File: src/rtl/ones_pattern_gen.sv
// Serial frame generator producing FRAME bits with exactly n ones (LSB first),
// plus a parallel thermometer code of the accepted count.
module ones_pattern_gen #(
  parameter int FRAME = 9
) (
  input  logic             clk,
  input  logic             rst_n,
  input  logic             start,
  input  logic [3:0]       count,
  output logic             ready,
  output logic             ser_out,
  output logic             ser_valid,
  output logic             frame_done,
  output logic [FRAME-1:0] therm,
  output logic             err
);

  typedef enum logic [1:0] {
    IDLE  = 2'd0,
    SHIFT = 2'd1,
    DONE  = 2'd2
  } state_e;

  localparam logic [3:0] FRAME_N = 4'(FRAME);
  localparam logic [3:0] LAST_IDX = 4'(FRAME - 1);

  state_e           state_q, state_d;
  logic [3:0]       idx_q, idx_d;
  logic [3:0]       n_q, n_d;
  logic [FRAME-1:0] therm_q, therm_d;
  logic             err_q, err_d;

  // NOTE: every variable gets a default before the case so no path leaves it
  // unassigned; otherwise synthesis infers a latch.
  always_comb begin
    state_d = state_q;
    idx_d   = idx_q;
    n_d     = n_q;
    therm_d = therm_q;
    err_d   = err_q;
    unique case (state_q)
      IDLE: begin
        if (start) begin
          n_d   = (count > FRAME_N) ? FRAME_N : count;
          err_d = (count > FRAME_N);
          for (int i = 0; i < FRAME; i++) begin
            therm_d[i] = (4'(i) < n_d);
          end
          idx_d   = 4'd0;
          state_d = SHIFT;
        end
      end
      SHIFT: begin
        if (idx_q == LAST_IDX) begin
          idx_d   = 4'd0;
          state_d = DONE;
        end else begin
          idx_d = idx_q + 4'd1;
        end
      end
      DONE:    state_d = IDLE;
      default: state_d = IDLE;
    endcase
  end

  // NOTE: sequential state uses non-blocking assignments so all flops sample
  // the pre-edge values regardless of statement order.
  always_ff @(posedge clk or negedge rst_n) begin
    if (!rst_n) begin
      state_q <= IDLE;
      idx_q   <= 4'd0;
      n_q     <= 4'd0;
      therm_q <= '0;
      err_q   <= 1'b0;
    end else begin
      state_q <= state_d;
      idx_q   <= idx_d;
      n_q     <= n_d;
      therm_q <= therm_d;
      err_q   <= err_d;
    end
  end

  // Outputs decode registered state only, so reset forces them immediately.
  always_comb begin
    ready      = (state_q == IDLE);
    ser_valid  = (state_q == SHIFT);
    ser_out    = (state_q == SHIFT) && (idx_q < n_q);
    frame_done = (state_q == DONE);
    therm      = therm_q;
    err        = err_q;
  end

endmodule
File: config.mk
export PLATFORM = ihp-sg13g2
export DESIGN_NAME = ones_pattern_gen
export DESIGN_NICKNAME = d
export VERILOG_FILES = /design/src/rtl/ones_pattern_gen.sv
export SDC_FILE = /design/constraint.sdc
export NUM_CORES = 1
export LEC_CHECK = 0
export BUFFER_PORTS_ARGS = -buffer_cell sg13g2_buf_2
export CAP_MARGIN = 15
export CORE_AREA = 20 20 83 86
export CTS_CLUSTER_DIAMETER = 80
export CTS_CLUSTER_SIZE = 7
export DETAILED_ROUTE_END_ITERATION = 16
export DIE_AREA = 0 0 103 106
export PLACE_DENSITY = 0.69
export SKIP_CTS_REPAIR_TIMING = 1
export SLEW_MARGIN = 20
export SYNTH_ARGS = -nofsm -noshare
export SYNTH_HDL_FRONTEND = slang
export SYNTH_SLANG_ARGS = --single-unit
File: constraint.sdc
create_clock -name clk -period 2.3 [get_ports clk]
set_input_delay 0 -clock clk [delete_from_list [all_inputs] [get_ports clk]]
set_output_delay 0 -clock clk [all_outputs]
set_load 0.05 [all_outputs]
File: ihp-sg13g2_excerpts/config.mk
# From ihp-sg13g2/config.mk (excerpt)
# The design's config.mk overrides what is set with ?=.
export DONT_USE_CELLS += \
sg13g2_lgcp_1 \
sg13g2_sighold \
sg13g2_slgcp_1 \
sg13g2_dfrbp_2
export MIN_ROUTING_LAYER    ?= Metal2
export MAX_ROUTING_LAYER    ?= Metal5
File: ihp-sg13g2_excerpts/tech.lef
# From ihp-sg13g2/lef/sg13g2_tech.lef (excerpt)
LAYER Metal1
  TYPE ROUTING ;
  DIRECTION HORIZONTAL ;
  PITCH 0.42 ;
  WIDTH 0.16 ;
END Metal1
LAYER Metal2
  TYPE ROUTING ;
  DIRECTION VERTICAL ;
  PITCH 0.48 ;
  WIDTH 0.20 ;
END Metal2
LAYER Metal3
  TYPE ROUTING ;
  DIRECTION HORIZONTAL ;
  PITCH 0.42 ;
  WIDTH 0.20 ;
END Metal3
LAYER Metal4
  TYPE ROUTING ;
  DIRECTION VERTICAL ;
  PITCH 0.48 ;
  WIDTH 0.20 ;
END Metal4
LAYER Metal5
  TYPE ROUTING ;
  DIRECTION HORIZONTAL ;
  PITCH 0.42 ;
  WIDTH 0.20 ;
END Metal5
# From ihp-sg13g2/lef/sg13g2_stdcell.lef (excerpt)
SITE CoreSite
  CLASS CORE ;
  SIZE 0.48 BY 3.78 ;
END CoreSite
File: ihp-sg13g2_excerpts/setRC.tcl
# From ihp-sg13g2/setRC.tcl (excerpt)
# Resistance in kohm and capacitance in pF, per um of wire. Final timing uses extracted values instead.
set_layer_rc -layer Metal2 -resistance 2.53519E-03 -capacitance 1.69121E-04
set_layer_rc -layer Metal3 -resistance 1.54329E-03 -capacitance 1.82832E-04
set_layer_rc -layer Metal4 -resistance 6.31424E-04 -capacitance 1.66454E-04
set_layer_rc -layer Metal5 -resistance 6.84051E-04 -capacitance 8.57431E-05
set_wire_rc -signal -resistance 2.07259E-03 -capacitance 1.73072E-04
set_wire_rc -clock -resistance 2.48603E-03 -capacitance 1.44812E-04
File: ihp-sg13g2_excerpts/cells.lib
/* An excerpt, not the whole library; the values are those that the flow read. It holds, for a
   selection of cell families, the type with the most instances after synthesis of run 1. Some cells
   of the worst setup path after synthesis of run 1 are included. Delay tables are given for some
   arcs of that path. The other tables are samples, cut to their first index points. Everything else
   is left out. */
/* ihp-sg13g2/lib/sg13g2_stdcell_typ_1p20V_25C.lib */
library (sg13g2_stdcell_typ_1p20V_25C) {
  delay_model : table_lookup;
  capacitive_load_unit (1,pf);
  leakage_power_unit : "1pW";
  time_unit : "1ns";
  voltage_unit : "1V";
  nom_temperature : 25;
  nom_voltage : 1.2;
  operating_conditions (sg13g2_stdcell_typ_1p20V_25C) {
    process : 1;
    temperature : 25;
    voltage : 1.2;
  }
  power_lut_template (POWER_7x7ds1) {
    variable_1 : input_transition_time;
    variable_2 : total_output_net_capacitance;
  }
  lu_table_template (TIMING_DELAY_7x7ds1) {
    variable_1 : input_net_transition;
    variable_2 : total_output_net_capacitance;
  }
  power_lut_template (passive_POWER_7x1ds1) {
    variable_1 : input_transition_time;
  }
  cell (sg13g2_buf_8) {
    area : 23.5872;
    pin (X) {
      direction : "output";
      function : "A";
      max_capacitance : 2.4;
      timing () {
        related_pin : "A";
        timing_sense : positive_unate;
        timing_type : combinational;
        cell_fall (TIMING_DELAY_7x7ds1) {
          index_1 ("0.0186, 0.0966, 0.174, 0.3294, 0.6408, 1.263, 2.5074");
          index_2 ("0.001, 0.1872, 0.312, 0.5184, 0.864, 1.44, 2.4");
          values ( \
            "0.0630408, 0.128584, 0.164302, 0.222447, 0.319423, 0.480942, 0.749679", \
            "0.100198, 0.166951, 0.202729, 0.260967, 0.357986, 0.519298, 0.787991", \
            "0.124937, 0.193854, 0.229647, 0.287936, 0.384826, 0.546217, 0.814808", \
            "0.160674, 0.234479, 0.270332, 0.328381, 0.425315, 0.58644, 0.855168", \
            "0.209615, 0.292884, 0.329405, 0.386781, 0.483137, 0.643491, 0.912004", \
            "0.270826, 0.368124, 0.405768, 0.465241, 0.5607, 0.720198, 0.98756", \
            "0.347584, 0.465706, 0.509064, 0.569767, 0.666411, 0.82741, 1.09411" \
          );
        }
      }
    }
    pin (A) {
      direction : "input";
      capacitance : 0.00856578;
    }
  }
  cell (sg13g2_dfrbpq_1) {
    area : 48.9888;
    cell_leakage_power : 510.516;
    pin (Q) {
      direction : "output";
      function : "IQ";
      max_capacitance : 0.3;
      timing () {
        related_pin : "CLK";
        timing_sense : non_unate;
        timing_type : rising_edge;
        cell_fall (TIMING_DELAY_7x7ds1) {
          index_1 ("0.0186, 0.0966, 0.174, 0.3294, 0.6408, 1.263, 2.5074");
          index_2 ("0.001, 0.0234, 0.039, 0.0648, 0.108, 0.18, 0.3");
          values ( \
            "0.154285, 0.209118, 0.243731, 0.300859, 0.396453, 0.555453, 0.820278", \
            "0.191894, 0.246853, 0.281603, 0.338701, 0.434144, 0.593605, 0.857955", \
            "0.217177, 0.272107, 0.306819, 0.363899, 0.459339, 0.618299, 0.883161", \
            "0.253708, 0.308658, 0.343414, 0.400468, 0.495945, 0.654813, 0.919667", \
            "0.304544, 0.359502, 0.394272, 0.451322, 0.546755, 0.705678, 0.97054", \
            "0.373717, 0.428682, 0.463415, 0.520528, 0.615938, 0.774976, 1.03977", \
            "0.460282, 0.51517, 0.549932, 0.607023, 0.702482, 0.861511, 1.12629" \
          );
        }
      }
    }
    pin (CLK) {
      direction : "input";
      capacitance : 0.00276968;
      internal_power () {
        rise_power (passive_POWER_7x1ds1) {
          index_1 ("0.0186, 0.0966");
          values ( \
            "0.0110468, 0.0106605" \
          );
        }
      }
    }
    pin (D) {
      direction : "input";
      capacitance : 0.00141962;
    }
    pin (RESET_B) {
      direction : "input";
      capacitance : 0.00508666;
    }
    ff (IQ,IQN) {
      clear : "RESET_B'";
      clocked_on : "CLK";
      next_state : "D";
    }
  }
  cell (sg13g2_inv_1) {
    area : 5.4432;
    cell_leakage_power : 63.0032;
    pin (Y) {
      direction : "output";
      function : "!(A)";
      max_capacitance : 0.3;
    }
    pin (A) {
      direction : "input";
      capacitance : 0.00286745;
    }
  }
  cell (sg13g2_nand2_1) {
    area : 7.2576;
    cell_leakage_power : 81.2456;
    pin (Y) {
      direction : "output";
      function : "!(A*B)";
      max_capacitance : 0.3;
    }
    pin (A) {
      direction : "input";
      capacitance : 0.00288593;
    }
    pin (B) {
      direction : "input";
      capacitance : 0.00297812;
    }
  }
  cell (sg13g2_nor3_1) {
    area : 9.072;
    pin (Y) {
      direction : "output";
      function : "!(A+B+C)";
      max_capacitance : 0.3;
      timing () {
        related_pin : "B";
        timing_sense : negative_unate;
        timing_type : combinational;
        cell_rise (TIMING_DELAY_7x7ds1) {
          index_1 ("0.0186, 0.0966, 0.174, 0.3294, 0.6408, 1.263, 2.5074");
          index_2 ("0.001, 0.0234, 0.039, 0.0648, 0.108, 0.18, 0.3");
          values ( \
            "0.0713288, 0.270165, 0.406929, 0.632144, 1.00944, 1.63824, 2.68612", \
            "0.0964829, 0.298894, 0.436026, 0.66196, 1.03993, 1.66866, 2.71678", \
            "0.112423, 0.325133, 0.462346, 0.688677, 1.06671, 1.69619, 2.74478", \
            "0.133441, 0.375226, 0.51581, 0.743072, 1.12124, 1.75103, 2.80035", \
            "0.161297, 0.45986, 0.614888, 0.851935, 1.23404, 1.86441, 2.91316", \
            "0.203621, 0.587076, 0.772111, 1.03961, 1.44614, 2.08793, 3.13766", \
            "0.268895, 0.768212, 1.00489, 1.33168, 1.80298, 2.50073, 3.58586" \
          );
        }
      }
    }
    pin (A) {
      direction : "input";
      capacitance : 0.00301098;
    }
    pin (B) {
      direction : "input";
      capacitance : 0.00302226;
    }
    pin (C) {
      direction : "input";
      capacitance : 0.00289876;
    }
  }
  cell (sg13g2_o21ai_1) {
    area : 9.072;
    cell_leakage_power : 126.64;
    pin (Y) {
      direction : "output";
      function : "!((A1+A2)*B1)";
      max_capacitance : 0.3;
      internal_power () {
        related_pin : "B1";
        rise_power (POWER_7x7ds1) {
          index_1 ("0.0186, 0.0966, 0.174");
          index_2 ("0.001, 0.0234");
          values ( \
            "0.00172614, 0.00224959", \
            "0.00156982, 0.00200902", \
            "0.00172095, 0.00186158" \
          );
        }
      }
    }
    pin (A1) {
      direction : "input";
      capacitance : 0.00337155;
    }
    pin (A2) {
      direction : "input";
      capacitance : 0.0033406;
    }
    pin (B1) {
      direction : "input";
      capacitance : 0.00320963;
    }
  }
}
==> The excerpt's cells in the synthesized netlist of run 1 <==
{ "synth_cell_usage": {"columns": ["cell_type", "count", "area_um2"], "rows": [
  ["dfrbpq_1", 19, 930.8],
  ["o21ai_1", 19, 172.4],
  ["nand2_1", 15, 108.9],
  ["inv_1", 7, 38.1],
  ["nor3_1", 3, 27.2],
  ["buf_8", 1, 23.6],
  ["other types (15)", 38, 391.8],
  ["total", 102, 1692.7]
]} }

==> Cell delays on the worst setup path before layout of run 1 <==
No wires, ideal clock.
{ "synth_launch": {"path_type": "flip-flop to output port", "launch_clk_at_ns": 0.0000} }
{ "synth_path_arcs": {"columns": ["cell_type", "arc", "edge_in_out", "in_slew_ns", "fanout", "output_load_pF", "cell_delay_ns"], "rows": [
  ["dfrbpq_1", "CLK -> Q", "rise -> fall", 0.0000, 1, 0.0084, 0.1635],
  ["buf_8", "A -> X", "fall -> fall", 0.0358, 9, 0.0296, 0.0813],
  ["o21ai_1", "A1 -> Y", "fall -> rise", 0.0272, 1, 0.0031, 0.0846],
  ["a22oi_1", "A1 -> Y", "rise -> fall", 0.0687, 1, 0.0030, 0.0740],
  ["nor3_1", "B -> Y", "fall -> rise", 0.0527, 1, 0.0500, 0.5158]
]} }
{ "synth_path_end": {"arrival_time_ns": 0.9192, "t_required_ns": 2.3000, "setup_slack_ns": 1.3808} }

==> results of run 1 <==
## sequential cells by signal, indices dropped and copies added, names as in the netlist
name     cells
n_q          3
state_q      2
err          1
therm        9
idx_q        4
## layer usage
metal   vias to the layer above  GRT usage  part of all wire
Metal1                      412          -                 -
Metal2                      317      0.106              0.57
Metal3                        8     0.0602              0.42
Metal4                        0          0             0.017
Metal5                        -          0                 0
## synth_stat cells
cell type  count
dfrbpq_1      19
inv_1          7
mux2_1         3
nand2_2        1
buf_8          1
nand4_1        1
nand2_1       15
o21ai_1       19
or2_1          3
nand3_1        2
a21o_1         2
buf_4          2
nand2b_1       5
nor2_2         1
a21oi_1        4
nor3_1         3
nor2b_1        3
and2_1         3
nor2_1         4
buf_1          1
a22oi_1        3
## layout by cell type, fill, tap and decap left out, drive strengths merged
cell type	Yosys	layout
buf	4	32
o21ai	19	19
dfrbpq	19	19
nand2	16	16
inv	7	8
nand2b	5	5
nor2	5	5
a21oi	4	4
a22oi	3	3
nor3	3	3
and2	3	3
or2	3	3
nor2b	3	3
mux2	3	3
nand3	2	2
a21o	2	2
nand4	1	1
## per-stage QoR
step,utilization,std cells
floorplan,-,102
CTS,0.508,131
finish,0.508,131
global route,0.508,131
global placement,0.494,125
detailed placement,0.494,125
## logic make-up (layout without fill, tap and decap cells)
kind of cell	Yosys count	count (layout)	synth area share
muxes	3	3	0.0322
AOI/OAI and AO/OA	28	28	0.157
buffers and inverters	11	40	0.0579
and+or+nand+nor	41	41	0.203
DFF	19	19	0.550
## worst reg2reg max path, delay by kind of cell, from the launching register on
kind,cells,stage delay [ns]
AOI/OAI and AO/OA,1,0.04
buffers and inverters,2,0.35
DFF,1,0.25
and+or+nand+nor,3,0.22
## final cells by class
class / instances / area share
clock buffer: 5 / 0.0237
sequential: 19 / 0.486
clock inverter: 1 / 0.00284
multi-input combinational: 72 / 0.347
inverter: 7 / 0.0199
timing repair buffer: 27 / 0.121
## path summary, 6_finish.rpt
kind / start / endpoint / slack (ns) / cells past startpoint
hold / removal: count[3] / therm[5]$_DFFE_PN0P_ / 0.01 / 3
min in group asynchronous: rst_n / state_q[1]$_DFFE_PN0P_ / 0.03 / 1
hold reg to reg: therm[6]$_DFFE_PN0P_ / therm[6]$_DFFE_PN0P_ / 0.29 / 2
setup reg to reg: state_q[0]$_DFFE_PN0P_ / err$_DFFE_PN0P_ / 1.31 / 6
max in group asynchronous: rst_n / idx_q[1]$_DFFE_PN0P_ / 1.76 / 3
setup / recovery: idx_q[1]$_DFFE_PN0P_ / ser_out / 1.30 / 5
## power groups by stage
stage | clock (µW) | combinational [µW] | sequential, µW
after floorplan | 0 | 287 | 829
after global placement | 0 | 522 | 722
after detailed placement | 0 | 527 | 725
after CTS | 118 | 528 | 718
after global routing | 132 | 563 | 730
final | 113 | 521 | 716
==> impl_metrics.ini, run 1 <==
[final_layout]
final_nets = 139
num_antenna_cells = 0
design_area_um2 = 1920
drive_gt1_frac = 0.206
syn_to_final_growth_pct = 13.2
fillCellCount = 236
seq_area_um2 = 931
multi_input_area_um2 = 664

[setup_path]
crit_type = flop to primary output
crit_path_end_kind = primary output
worstPathCellList = buf_1 -> o21ai_1 -> a22oi_1 -> nor3_1 -> buf_2
crit_slowest_cell = dfrbpq_1
critPathArrivalTime_ns = 1.00
path_max_fanout = 8
required_ns = 2.30
slowest_delay_ns = 0.18
critPathBufInv = 2
critPathTopFamily = buffers and inverters
cp-start-kind = flop

[sta]
worst_slew_pin_slew_ns = 0.206
finalSetupViolations = 0
finalCritPeriodShare = 0.433
hold_slack_ns = 0.0100
max_freq_mhz = 1000
hold_violations = 0
maxSlewHeadroom = 0.918
slew_viol_final = 0
min_period_ns = 0.996
final.setup.tns_ns = 0
drv_fanout = 0
rsz0062_at_grt = no
skew_ns = 0.00725
layout_setup_ws_ns = 1.30

[power]
switching_power_uw = 483
irDropWorstVdd_mv = 4.34
power_leakage_uw = 0.122
p_int_uw = 867
p_total_uw = 1350
power.density_nw_per_um2 = 705
pwr-share-comb = 0.386
power.share.clock = 0.084
swShare = 0.358
seqPwrFrac = 0.530

[placed_design]
dp_hpwl_um = 2290
port_buffers = 20
pre_cts_ws_ns = 1.32
place_area_um2 = 1870
gp_congestion = 0.474

[drt]
drtPass1Iterations = 4
wirelength_um = 2870
wl_per_cell_um = 21.9
drt_iter0_markers = 59
vias = 737
routedLengthmetal2_um = 1630
metal4_length_um = 50
ant_nets = 0
vias_per_cell = 5.63
wl_metal3_um = 1200
drc_errors = 0

[clock_tree]
clk_latency_ns = 0.19
ctsRootBufferMaster = buf_2
clock_path_buffers = 2
htree_num_levels = 2
numClockSinks = 19
cts_tree = built
numCtsBuffers = 5
clk_pin_slew_ns = 0.05

[synth]
synthDistinctLibCells = 21
syn_avg_cell_area_um2 = 16.6
syn_nets = 109
synth_area_um2 = 1690
synth.largest_area_cell = dfrbpq_1
ys_seq_elements = 19
netlist_instances = 102
ys_seq_area_frac = 0.550
yosys-top-cells-area = dfrbpq_1, o21ai_1, nand2_1, mux2_1, nand2b_1
yosysTopAreaCellShare = 0.550
yosysWarnings = 1

[grt]
antenna_found_initial = 0
gr-total-overflow = 0
grt_pass1_vias = 772
grt_max_degree = 9
grt_pass1_wl_um = 4540
grt_usage = 0.0398

[floorplanning]
core-area_um2 = 3770
initial_core_util = 0.449
rows = 16
pin_count = 21
dieArea_um2 = 10900
fp.dieW_um = 103
fp.dieH_um = 106
tap_cells = 0

[min_path]
hold_path.class = input pin to flop

[run_status]
status = completed

[job]
drv_cap = 0
(Power assumes the default switching activity.)
==> inputs of run 2 (changes only) <==
Settings changed: ABC_AREA from default to 1, PLACE_DENSITY 0.69 to 0.7.
Clock period 2.3 ns to 0.96 ns, I/O delays scaled along.
==> impl_metrics.ini, run 2 <==
[setup_path]
required_ns = 0.96
rr_endpoint = idx_q[0]$_DFFE_PN0P_
critPathBufInv = 2
cp-start-kind = flop
reg2reg_from = state_q[0]$_DFFE_PN0P_
worstPathCellList = inv_1 -> nor2_2 -> o21ai_1 -> nor2_1 -> nor2b_2 -> buf_8
r2r_slack_ns = 0.11
critPathTopFamily = simple AND/OR/NAND/NOR gates
crit_type = flop to primary output
slowest_delay_ns = 0.21
crit_path_end_kind = primary output
crit_slowest_cell = dfrbpq_2
critPathArrivalTime_ns = 0.91
reg2regPathDepth = 7
path_max_fanout = 4

[grt]
grt_usage = 0.0404
gr-total-overflow = 0
grt_pass1_vias = 825
grt_pass1_wl_um = 4790
grt_max_degree = 9
antenna_found_initial = 0

[clock_tree]
numCtsBuffers = 5
clk_pin_slew_ns = 0.06
clk_latency_ns = 0.19
numClockSinks = 19
clock_path_buffers = 2
ctsRootBufferMaster = buf_2
htree_num_levels = 2
cts_tree = built

[min_path]
hold-path-endpoint = n_q[0]$_DFFE_PN0P_
holdPathStages = 3
hold_path.class = input pin to flop
min_from = count[0]

[final_layout]
fillCellCount = 225
fin_util = 0.534
num_antenna_cells = 0
final_nets = 156
multi_input_area_um2 = 648
largest_reg_flops = 9
layout_commonest_cell = buf_2
syn_to_final_growth_pct = 17.9
instances_no_fill = 148
drive_gt1_frac = 0.236
layout_common_cells = buf_2, nand2_1, inv_1
seq_area_um2 = 934

[drt]
vias_per_cell = 5.48
drc_errors = 0
vias = 811
wl_per_cell_um = 19.8
drtPass1Iterations = 4
drt_iter0_markers = 51
ant_nets = 0
wirelength_um = 2930

[placed_design]
dp_hpwl_um = 2240
pre_cts_ws_ns = 0.0890
dp.cells = 136
port_buffers = 20
gp_congestion = 0.513

[sta]
layout_setup_ws_ns = 0.0503
skew_ns = 0.00281
min_period_ns = 0.910
max_freq_mhz = 1100
slew_viol_final = 0
finalCritPeriodShare = 0.948
worst_slew_pin_slew_ns = 0.235
drv_fanout = 0
maxSlewHeadroom = 0.906
finalSetupViolations = 0
hold_violations = 0

[synth]
yosys_most_used_dff = dfrbpq_1
yosysMostFrequentCell = nand2_1
synth_area_um2 = 1710
yosys-top-cells-count = nand2_1, dfrbpq_1, inv_1
yosysWarnings = 1
syn_nets = 121
synthDistinctLibCells = 18
yosysTopAreaCellShare = 0.545
netlist_instances = 114
yosys-top-cells-area = dfrbpq_1, nand2_1, o21ai_1, inv_1, nor2_1
syn_avg_cell_area_um2 = 15.0
synth.largest_area_cell = dfrbpq_1
ys_seq_elements = 19
ys_seq_area_frac = 0.545

[floorplanning]
initial_core_util = 0.453
fp.dieH_um = 106
tap_cells = 0
core-area_um2 = 3770
rows = 16
dieArea_um2 = 10900
pin_count = 21
fp.dieW_um = 103

[power]
power.density_nw_per_um2 = 1710
irDropWorstVdd_mv = 18.6
power_leakage_uw = 0.117

[run_status]
status = completed

[job]
drv_cap = 0
run 2: cell count changes after synthesis, sizes merged, moves of 4 or more:
cell,delta
nor2,+8
inv,+11
nand2,+8
o21ai,-4
a21oi,+4
run 2: how the worst max path moves through the flow:
stage	endpoint	depth (start not counted)	start
4_1_cts	ser_out	6	state_q[0]$_DFFE_PN0P_
6_report	ser_out	6	state_q[0]$_DFFE_PN0P_
3_3_place_gp	therm[4]$_DFFE_PN0P_	6	state_q[1]$_DFFE_PN0P_
3_5_place_dp	therm[4]$_DFFE_PN0P_	6	state_q[1]$_DFFE_PN0P_
5_1_grt	ser_out	6	state_q[0]$_DFFE_PN0P_
2_1_floorplan	therm[5]$_DFFE_PN0P_	4	state_q[1]$_DFFE_PN0P_
run 2: where the power goes:
group / switching (µW) / internal [µW]
clock: 167 / 107
sequential: 146 / 1570
combinational: 943 / 517
total: 1260 / 2200
run 2: layout make-up:
cell class	count	share of cell area
Clock buffer	5	0.0225
Sequential cell	19	0.464
Timing Repair Buffer	30	0.139
Clock inverter	1	0.00270
Multi-Input combinational cell	75	0.321
Inverter	18	0.0513
run 2: worst register-to-register path: stages (launching register included):
cell and delay, ns:
dfrbpq_2 0.21, inv_1 0.06, nor2_2 0.10, buf_1 0.09, inv_1 0.04, a21oi_1 0.12
nand2_1 0.07, o21ai_1 0.04
run 2: cells by family after synthesis:
logic type,synth area share
AND/OR/NAND/NOR,0.236
AO/OA/AOI/OAI,0.130
multiplexers,0.0117
flip-flops,0.545
buffers and inverters,0.0786
run 2: layer usage:
metal	global-route usage	routed length, µm	share of wire
Metal2	0.0920	1440	0.49
Metal3	0.0721	1420	0.49
Metal4	0	65	0.022
Metal5	0	0	0
run 2: through the flow:
stage	setup TNS [ns]	cell area, µm²	hold WS, ns	power (µW)
floorplan	0	1710	0.0970	2720
CTS	-0.0319	1940	0.000987	3360
global placement	0	1890	0.201	3060
finish	0	2020	0.0205	3450
global route	-0.0161	2020	0.0170	3650
detailed placement	0	1890	0.210	3090
==> inputs of run 3 (changes only) <==
Settings changed: BUFFER_PORTS_ARGS -buffer_cell sg13g2_buf_2 to -buffer_cell sg13g2_buf_4, CAP_MARGIN 15 to default, SLEW_MARGIN 20 to 5.
==> impl_metrics.ini, run 3 (synthesis results as in run 2) <==
[sta]
finalSetupViolations = 0
skew_ns = 0.00145
final.setup.tns_ns = 0
slew_viol_final = 0
drv_fanout = 0
max_freq_mhz = 1140
hold_violations = 0
rsz0062_at_grt = no
finalCritPeriodShare = 0.911
worst_slew_pin_slew_ns = 0.193
maxSlewHeadroom = 0.923
min_period_ns = 0.874

[final_layout]
design_area_um2 = 2110
syn_to_final_growth_pct = 23.7
fin_util = 0.560
drive_gt1_frac = 0.245
final_nets = 155
layout_common_cells = nand2_1, buf_4, inv_1, dfrbpq_1, o21ai_1
num_antenna_cells = 0
largest_reg_flops = 9
layout_commonest_cell = nand2_1

[drt]
wl_per_cell_um = 20.2
wirelength_um = 2970
drtPass1Iterations = 4
drt_iter0_markers = 26
drc_errors = 0
vias_per_cell = 5.65
vias = 830
ant_nets = 0

[clock_tree]
numClockSinks = 19
clk_pin_slew_ns = 0.05
cts_tree = built
clk_latency_ns = 0.19
clock_path_buffers = 2
numCtsBuffers = 5
ctsRootBufferMaster = buf_2
htree_num_levels = 2

[job]
drv_cap = 0

[grt]
antenna_found_initial = 0
grt_usage = 0.0416
grt_pass1_vias = 812
grt_max_degree = 9
grt_pass1_wl_um = 4870
gr-total-overflow = 0

[floorplanning]
rows = 16
fp.dieH_um = 106
initial_core_util = 0.453
fp.dieW_um = 103
tap_cells = 0
pin_count = 21
core-area_um2 = 3770
dieArea_um2 = 10900

[setup_path]
required_ns = 0.96
reg2reg_from = state_q[1]$_DFFE_PN0P_
cp-start-kind = flop
critPathArrivalTime_ns = 0.87
crit_path_end_kind = primary output
startpoint = state_q[0]$_DFFE_PN0P_
path_max_fanout = 4
crit_type = flop to primary output

[min_path]
hold_path.class = input pin to flop
min_from = count[3]

[power]
irDropWorstVdd_mv = 8.75
power.density_nw_per_um2 = 1680
power_leakage_uw = 0.118

[run_status]
status = completed

[placed_design]
port_buffers = 20
dp_hpwl_um = 2290
place_area_um2 = 2010
gp_congestion = 0.504
run 3: worst paths after layout:
| path | end | slack, ns | cells past startpoint |
|---|---|---|---|
| min | therm[8]$_DFFE_PN0P_ | 0.01 | 3 |
| max in group asynchronous | idx_q[3]$_DFFE_PN0P_ | 0.35 | 3 |
| max | ser_out | 0.09 | 6 |
| max reg2reg | therm[4]$_DFFE_PN0P_ | 0.10 | 6 |
| min in group asynchronous | therm[8]$_DFFE_PN0P_ | 0.38 | 2 |
| min reg2reg | n_q[0]$_DFFE_PN0P_ | 0.30 | 2 |
run 3: layer usage:
layer / wire length (µm) / global-route usage / vias up
Metal4: 80 / 0 / 0
Metal1: - / - / 444
Metal5: 0 / 0 / -
Metal3: 1390 / 0.0668 / 18
Metal2: 1490 / 0.105 / 368
run 3: area by class of cell:
type / instances / area (µm²)
clock buffers: 5 / 45.4
clock inverters: 1 / 5.44
fillers: 209 / 1660
inverters: 18 / 105
multi-input cells: 75 / 648
flip-flops and latches: 19 / 934
repair buffers: 29 / 376
run 3: stage by stage:
stage	total power (µW)	hold slack [ns]	instances	setup WS, ns
after floorplan	2720	0.0970	114	0.00328
after global placement	3200	0.203	137	0.119
after detailed placement	3220	0.208	137	0.0780
after CTS	3500	0.00530	143	-0.0134
after global routing	3760	0.00395	147	0.000295
final	3550	0.0149	147	0.0856
run 3: power by group:
part / internal (µW) / switching, µW / total [µW]
Sequential: 1570 / 162 / 1740
Combinational: 611 / 935 / 1550
Clock: 107 / 165 / 271
Total: 2290 / 1260 / 3550
run 3: worst max-delay path, stage by stage, from the launching register on:
cell and delay [ns]:
dfrbpq_2 0.21, inv_2 0.04, nor2_2 0.09, o21ai_1 0.06, nor2_1 0.06, nor2b_2 0.12, buf_8 0.10
